--- src/rtl/ripple_carry_adder_16bit.sv ---
// Purpose: 16-bit ripple-carry adder with registered sum, carry-out, signed overflow and zero flags.
// Latency: 1 clk from operand sampling edge to registered result.
// Backpressure: none; a new operation is accepted on every rising clk.
module ripple_carry_adder_16bit #(
   parameter int WIDTH = 16
) (
   input  logic             clk,
   input  logic             rst,
   input  logic [WIDTH-1:0] in1,
   input  logic [WIDTH-1:0] in2,
   input  logic             c_in,
   output logic [WIDTH-1:0] sum,
   output logic             c_out,
   output logic             ovf,
   output logic             zero
);

   // carry_w[i] enters bit i; carry_w[WIDTH] leaves the MSB
   logic [WIDTH:0]   carry_w;
   logic [WIDTH-1:0] sum_d;
   logic             c_out_d;
   logic             ovf_d;
   logic             zero_d;

   logic [WIDTH-1:0] sum_q;
   logic             c_out_q;
   logic             ovf_q;
   logic             zero_q;

   assign carry_w[0] = c_in;

   // One full adder per bit; each stage waits on the carry of the stage below
   for (genvar i = 0; i < WIDTH; i++) begin : g_fa
      logic p_w;
      assign p_w          = in1[i] ^ in2[i];
      assign sum_d[i]     = p_w ^ carry_w[i];
      assign carry_w[i+1] = (in1[i] & in2[i]) | (carry_w[i] & p_w);
   end

   // Flags derived from the chain: overflow when carry into and out of the MSB disagree
   always_comb begin
      c_out_d = carry_w[WIDTH];
      ovf_d   = carry_w[WIDTH-1] ^ carry_w[WIDTH];
      zero_d  = (sum_d == '0);
   end

   // Result register; reset wins over the computation and discards that edge's operands
   always_ff @(posedge clk) begin
      if (rst) begin
         sum_q   <= '0;
         c_out_q <= 1'b0;
         ovf_q   <= 1'b0;
         zero_q  <= 1'b1;
      end else begin
         sum_q   <= sum_d;
         c_out_q <= c_out_d;
         ovf_q   <= ovf_d;
         zero_q  <= zero_d;
      end
   end

   assign sum   = sum_q;
   assign c_out = c_out_q;
   assign ovf   = ovf_q;
   assign zero  = zero_q;

endmodule

--- config.mk ---
export PLATFORM = asap7
export DESIGN_NAME = ripple_carry_adder_16bit
export DESIGN_NICKNAME = d
export VERILOG_FILES = /design/src/rtl/ripple_carry_adder_16bit.sv
export SDC_FILE = /design/constraint.sdc
export NUM_CORES = 1
export LEC_CHECK = 0
export BUFFER_PORTS_ARGS = -buffer_cell BUFx2_ASAP7_75t_R
export CAP_MARGIN = 20
export CORE_MARGIN = 1.2
export CORE_UTILIZATION = 46
export CORNER = BC
export CTS_CLUSTER_SIZE = 20
export DETAILED_ROUTE_END_ITERATION = 12
export GPL_ROUTABILITY_DRIVEN = 0
export GPL_TIMING_DRIVEN = 0
export HOLD_SLACK_MARGIN = 15.0
export PLACE_DENSITY = 0.8
export SYNTH_ARGS = -nofsm -noshare
export SYNTH_HDL_FRONTEND = slang
export SYNTH_SLANG_ARGS = --single-unit
--- constraint.sdc ---
# times in ps, capacitances in fF
create_clock -name clk -period 660 [get_ports clk]
set_clock_uncertainty 5 [all_clocks]
set_input_delay 33 -clock clk [delete_from_list [all_inputs] [get_ports clk]]
set_output_delay 33 -clock clk [all_outputs]
set_load 5 [all_outputs]
==> results.sh, run 1 <==
export IMPL_slowest_delay_ps=40
export IMPL_firstDrtPassIters=2
export IMPL_syn_area_um2=13.1
export IMPL_ys_top_cells_by_count="INVx1, DFFHQNx1, FAx1"
export IMPL_die_w_um=7.74
export IMPL_finalNetCount=211
export IMPL_rsz0062_at_grt="no"
export IMPL_finalNonFillerCells=197
export IMPL_hpwlAfterDp_um=230
export IMPL_via_per_inst=4.44
export IMPL_status="completed"
export IMPL_die_y_um=7.74
export IMPL_overflow=0
export IMPL_critical_path_top_delay_family="adder cells"
export IMPL_worstMarginPinSlew_ps=48.5
export IMPL_synth_most_common_cell="INVx1"
export IMPL_grt_pass1_wl_um=397
export IMPL_cts_resized=0
export IMPL_finalHoldViolations=0
export IMPL_swShare_pct=32.7
export IMPL_finalSetupViolCount=0
export IMPL_tns_ps=0
export IMPL_htree_levels=1
export IMPL_finalWirelength_um=238
export IMPL_synthFlopType="DFFHQNx1"
export IMPL_wl_m2_um=61
export IMPL_max_freq_mhz=1800
export IMPL_vias=874
export IMPL_synthesis_nets=153
export IMPL_cp_buffers_inverters=16
export IMPL_synth_largest_area_cell="DFFHQNx1"
export IMPL_grt_pass1_vias=1022
export IMPL_vdd_drop_max_mv=3.93
export IMPL_cts_sinks=19
export IMPL_slowest_stage="FAx1"
export IMPL_cts_setup_buffers=0
export IMPL_crit_top_cell="FAx1"
export IMPL_rows=19
export IMPL_fin_crit_ps=557
export IMPL_power_switching_w=0.0000412
export IMPL_io_buffers=52
export IMPL_clkPwrFrac_pct=23.6
export IMPL_cts_tree="built"
export IMPL_timing_final_ws_setup_ps=103
export IMPL_drive_above_1_share_pct=40.3
export IMPL_worstSetupStartpointType="input port"
export IMPL_cts_root_buf="BUFx2"
export IMPL_worstPathArrival_ps=578
export IMPL_hold_path_class="in -> reg"
export IMPL_fill_cells=145
export IMPL_path_clk_slew_ps=23
export IMPL_synth_seq_cells=19
export IMPL_pwr_share_comb_pct=35.3
export IMPL_end_kind="flip-flop"
export IMPL_p_leak_nw=10.2
export IMPL_drv_slew=0
export IMPL_final_core_util_pct=68.4
export IMPL_synth_avg_cell_area_um2=0.129
export IMPL_num_io_pins=54
export IMPL_maxCapViolCount=0
export IMPL_seq_power_share_pct=41.1
export IMPL_wl_m3_um=114
export IMPL_drc=0
export IMPL_m4_wirelength_um=30
export IMPL_dp_slack_ps=56.5
export IMPL_synthDistinctLibCells=12
export IMPL_synth_top_area_share_pct=42.2
export IMPL_path_class="in -> reg"
export IMPL_drtIter0Drc=16
export IMPL_yosysWarnings=1
export IMPL_clockBufferDepth=2
export IMPL_p_int_w=0.0000848
export IMPL_ys_seq_area_share_pct=42.2
export IMPL_placed_cells=192
export IMPL_cts_buffers=3
export IMPL_power_density_mw_per_mm2=6790
export IMPL_async_flop_share_pct=0
export IMPL_ant_nets=0
export IMPL_syn2layout_area_growth_pct=41.3
export IMPL_ys_top_cells_by_area="DFFHQNx1, FAx1, INVx1"
export IMPL_core_um2=27.1
export IMPL_path_max_fanout=2
export IMPL_finalInstanceArea_um2=18.6
export IMPL_holdBufCountCts=1
export IMPL_finalCritPeriodShare_pct=84.4
export IMPL_place_area_um2=18.0
export IMPL_postSynthCellCount=102
export IMPL_start_util_pct=48.4
export IMPL_grt_max_degree=12
export IMPL_dieArea_um2=60.0
export IMPL_wl_per_cell_um=1.21
export IMPL_relSlewSlack_pct=84.8
export IMPL_antenna_cells=0
export IMPL_crit_required_ps=681
export IMPL_grt_use_total_pct=5.28
power by group through the flow:
stage	sequential [W]	clock (W)	combinational (W)
after floorplan	0.0000534	0	0.0000306
after global routing	0.0000521	0.0000312	0.0000468
after detailed placement	0.0000535	0	0.0000448
after global placement	0.0000534	0	0.0000444
after CTS	0.0000519	0.0000301	0.0000450
final	0.0000518	0.0000297	0.0000445
metrics by stage:
| step | hold WS [ps] | power (W) |
|---|---|---|
| global route | 17.7 | 0.000130 |
| floorplan | 41.4 | 0.0000840 |
| finish | 17.5 | 0.000126 |
| CTS | 17.6 | 0.000127 |
| detailed placement | 44.2 | 0.0000983 |
| global placement | 44.3 | 0.0000978 |
sequential cells by signal, indices dropped and copies added, names as in the netlist:
signal,flops
ovf,1
zero,1
c_out,1
sum,16
worst paths after layout:
| check | from | to | slack [ps] | cells after the start |
|---|---|---|---|---|
| worst max-delay path | in2[0] | zero$_SDFF_PP1_ | 103 | 34 |
| worst min-delay path | rst | sum[8]$_SDFF_PP0_ | 17 | 3 |
cell usage in the layout (no fill, tap or decap), types with 2 or more instances in the layout:
cell type	instances
BUFx2	57
INVx1	40
DFFHQNx1	19
FAx1	16
NOR2x1	14
AND2x2	3
AND4x1	3
AND3x1	2
metal layers:
metal  vias up  part of all wire, %  GRT usage [%]
M1         359                    -              -
M5           0                   13           4.24
M7           -                    0              0
M3          66                   48           11.3
M6           0                    0              0
M4          30                   13           2.87
M2         419                   26           7.66
kinds of logic (layout without fill, tap and decap cells):
kind of cell / count (synthesis) / count (layout) / share of synthesized area (%)
and+or+nand+nor: 23 / 23 / 15.9
buffers and inverters: 42 / 99 / 14.5
AOI/OAI and AO/OA: 2 / 2 / 2.55
DFF: 19 / 19 / 42.2
adders and majority gates: 16 / 16 / 24.9
cell type report:
cell class / count / area (um2) / share of cell area, %
buffer: 2 / 0.160 / 0.864
sequential: 19 / 5.54 / 29.9
inverter: 40 / 1.75 / 9.43
tap: 38 / 1.11 / 5.97
multi-input combinational: 41 / 5.69 / 30.6
clock buffer: 4 / 0.452 / 2.44
timing repair buffer: 53 / 3.86 / 20.8
worst min-delay path: stages:
cell and delay [ps]:
BUFx2 10, BUFx2 18, NOR2x1 8
Note: power is estimated with default switching activity, not from simulation.
==> run 2, diff against run 1 <==
- CORE_UTILIZATION: 46 -> 41
- PLACE_DENSITY: 0.8 -> 0.76
- clock period: 660 -> 450 ps (I/O delays scaled with it)
==> results.sh, run 2 (synthesis gave the netlist of run 1 again) <==
export IMPL_worstPathArrival_ps=577
export IMPL_core_um2=30.3
export IMPL_syn2layout_area_growth_pct=56.5
export IMPL_end_kind="flip-flop"
export IMPL_path_class="in -> reg"
export IMPL_wl_m2_um=82
export IMPL_cts_sinks=19
export IMPL_max_freq_mhz=1800
export IMPL_wl_m3_um=142
export IMPL_cts_buffers=3
export IMPL_finalHoldViolations=0
export IMPL_rsz0062_at_grt="yes"
export IMPL_antenna_cells=0
export IMPL_path_clk_slew_ps=24
export IMPL_dp_slack_ps=-148
export IMPL_ant_nets=0
export IMPL_path_max_fanout=2
export IMPL_finalCritPeriodShare_pct=123
export IMPL_placed_cells=194
export IMPL_m4_wirelength_um=24
export IMPL_vdd_drop_max_mv=5.09
export IMPL_drtIter0Drc=39
export IMPL_fin_crit_ps=555
export IMPL_crit_required_ps=471
export IMPL_drc=0
export IMPL_timing_final_ws_setup_ps=-105
export IMPL_worstMarginPinSlew_ps=51.5
export IMPL_finalSetupViolCount=6
export IMPL_grt_max_degree=11
export IMPL_power_density_mw_per_mm2=9020
export IMPL_clockBufferDepth=2
export IMPL_grt_pass1_wl_um=485
export IMPL_dieArea_um2=65.0
export IMPL_num_io_pins=54
export IMPL_grt_use_total_pct=5.72
export IMPL_firstDrtPassIters=2
export IMPL_overflow=0
export IMPL_slowest_stage="FAx1"
export IMPL_die_w_um=8.06
export IMPL_io_buffers=52
export IMPL_die_y_um=8.06
export IMPL_largest_reg_flops=16
export IMPL_final_cell_mix="BUFx2, INVx1, DFFHQNx1"
export IMPL_finalWirelength_um=292
export IMPL_finalNonFillerCells=225
export IMPL_finalNetCount=237
export IMPL_crit_top_cell="FAx1"
export IMPL_drive_above_1_share_pct=48.6
export IMPL_maxCapViolCount=0
export IMPL_worstSetupStartpointType="input port"
export IMPL_rows=20
export IMPL_drv_slew=0
export IMPL_hold_ws_ps=17.4
export IMPL_hpwlAfterDp_um=246
export IMPL_htree_levels=1
export IMPL_status="finished, violations left"
export IMPL_hold_path_class="in -> reg"
export IMPL_layout_commonest_cell="BUFx2"
export IMPL_grt_pass1_vias=1188
export IMPL_cts_root_buf="BUFx2"
export IMPL_p_leak_nw=11.4
export IMPL_wl_per_cell_um=1.30
export IMPL_relSlewSlack_pct=83.9
export IMPL_slowest_delay_ps=43
export IMPL_via_per_inst=4.64
export IMPL_start_util_pct=43.3
export IMPL_violations="negative setup slack"
export IMPL_final_core_util_pct=67.8
export IMPL_vias=1043
export IMPL_cts_tree="built"
## run 2: cell types whose count changed in the layout (fill, tap and decap cells not counted), sizes merged
cell,previous run,this run
BUF,59,85
## run 2: final timing paths
check | startpoint | endpoint | slack, ps | cells after the start
hold / removal | rst | ovf$_SDFF_PP0_ | 17 | 4
setup / recovery | in2[0] | zero$_SDFF_PP1_ | -105 | 34
## run 2: stage by stage
step | instance area [um2] | setup TNS (ps) | total power, W
floorplan | 13.1 | -258 | 0.000123
global placement | 18.1 | -482 | 0.000143
CTS | 20.6 | -285 | 0.000186
detailed placement | 18.1 | -562 | 0.000145
global route | 20.6 | -452 | 0.000192
finish | 20.6 | -287 | 0.000186
## run 2: critical path: cells and delay by family
| family | cells | cell delay, ps |
|---|---|---|
| AND/OR/NAND/NOR | 1 | 25 |
| adder cells (fa/ha/maj) | 16 | 310 |
| buffers and inverters | 16 | 198 |
| AO/OA/AOI/OAI | 1 | 17 |
## run 2: timing repair
item / in CTS / in global routing
hold endpoints to repair: 17 / 0
setup buffers: 1 / 0
hold buffers: 26 / 0
gates cloned: 0 / 0
pin swaps: 2 / 3
setup endpoints to repair: 6 / 7
resized for setup: 8 / 0
## run 2: where the power goes
group	internal, W	switching [W]
registers	0.0000739	0.00000212
clock network	0.0000119	0.0000189
logic	0.0000362	0.0000425
## run 2: layout make-up
type / instances / area [um2]
sequential: 19 / 5.54
buffer: 2 / 0.160
timing repair buffer: 79 / 5.96
inverter: 40 / 1.75
fill: 167 / 9.77
clock buffer: 4 / 0.292
multi-input combinational: 41 / 5.69
tap: 40 / 1.17
## run 2: per-layer routing
layer	share of wire (%)	global-route usage, %	up-vias
M1	-	-	411
M4	8.2	1.61	35
M2	28	9.70	521
M5	15	5.21	0
M3	49	11.7	76
M7	0	0	-
M6	0	0	0
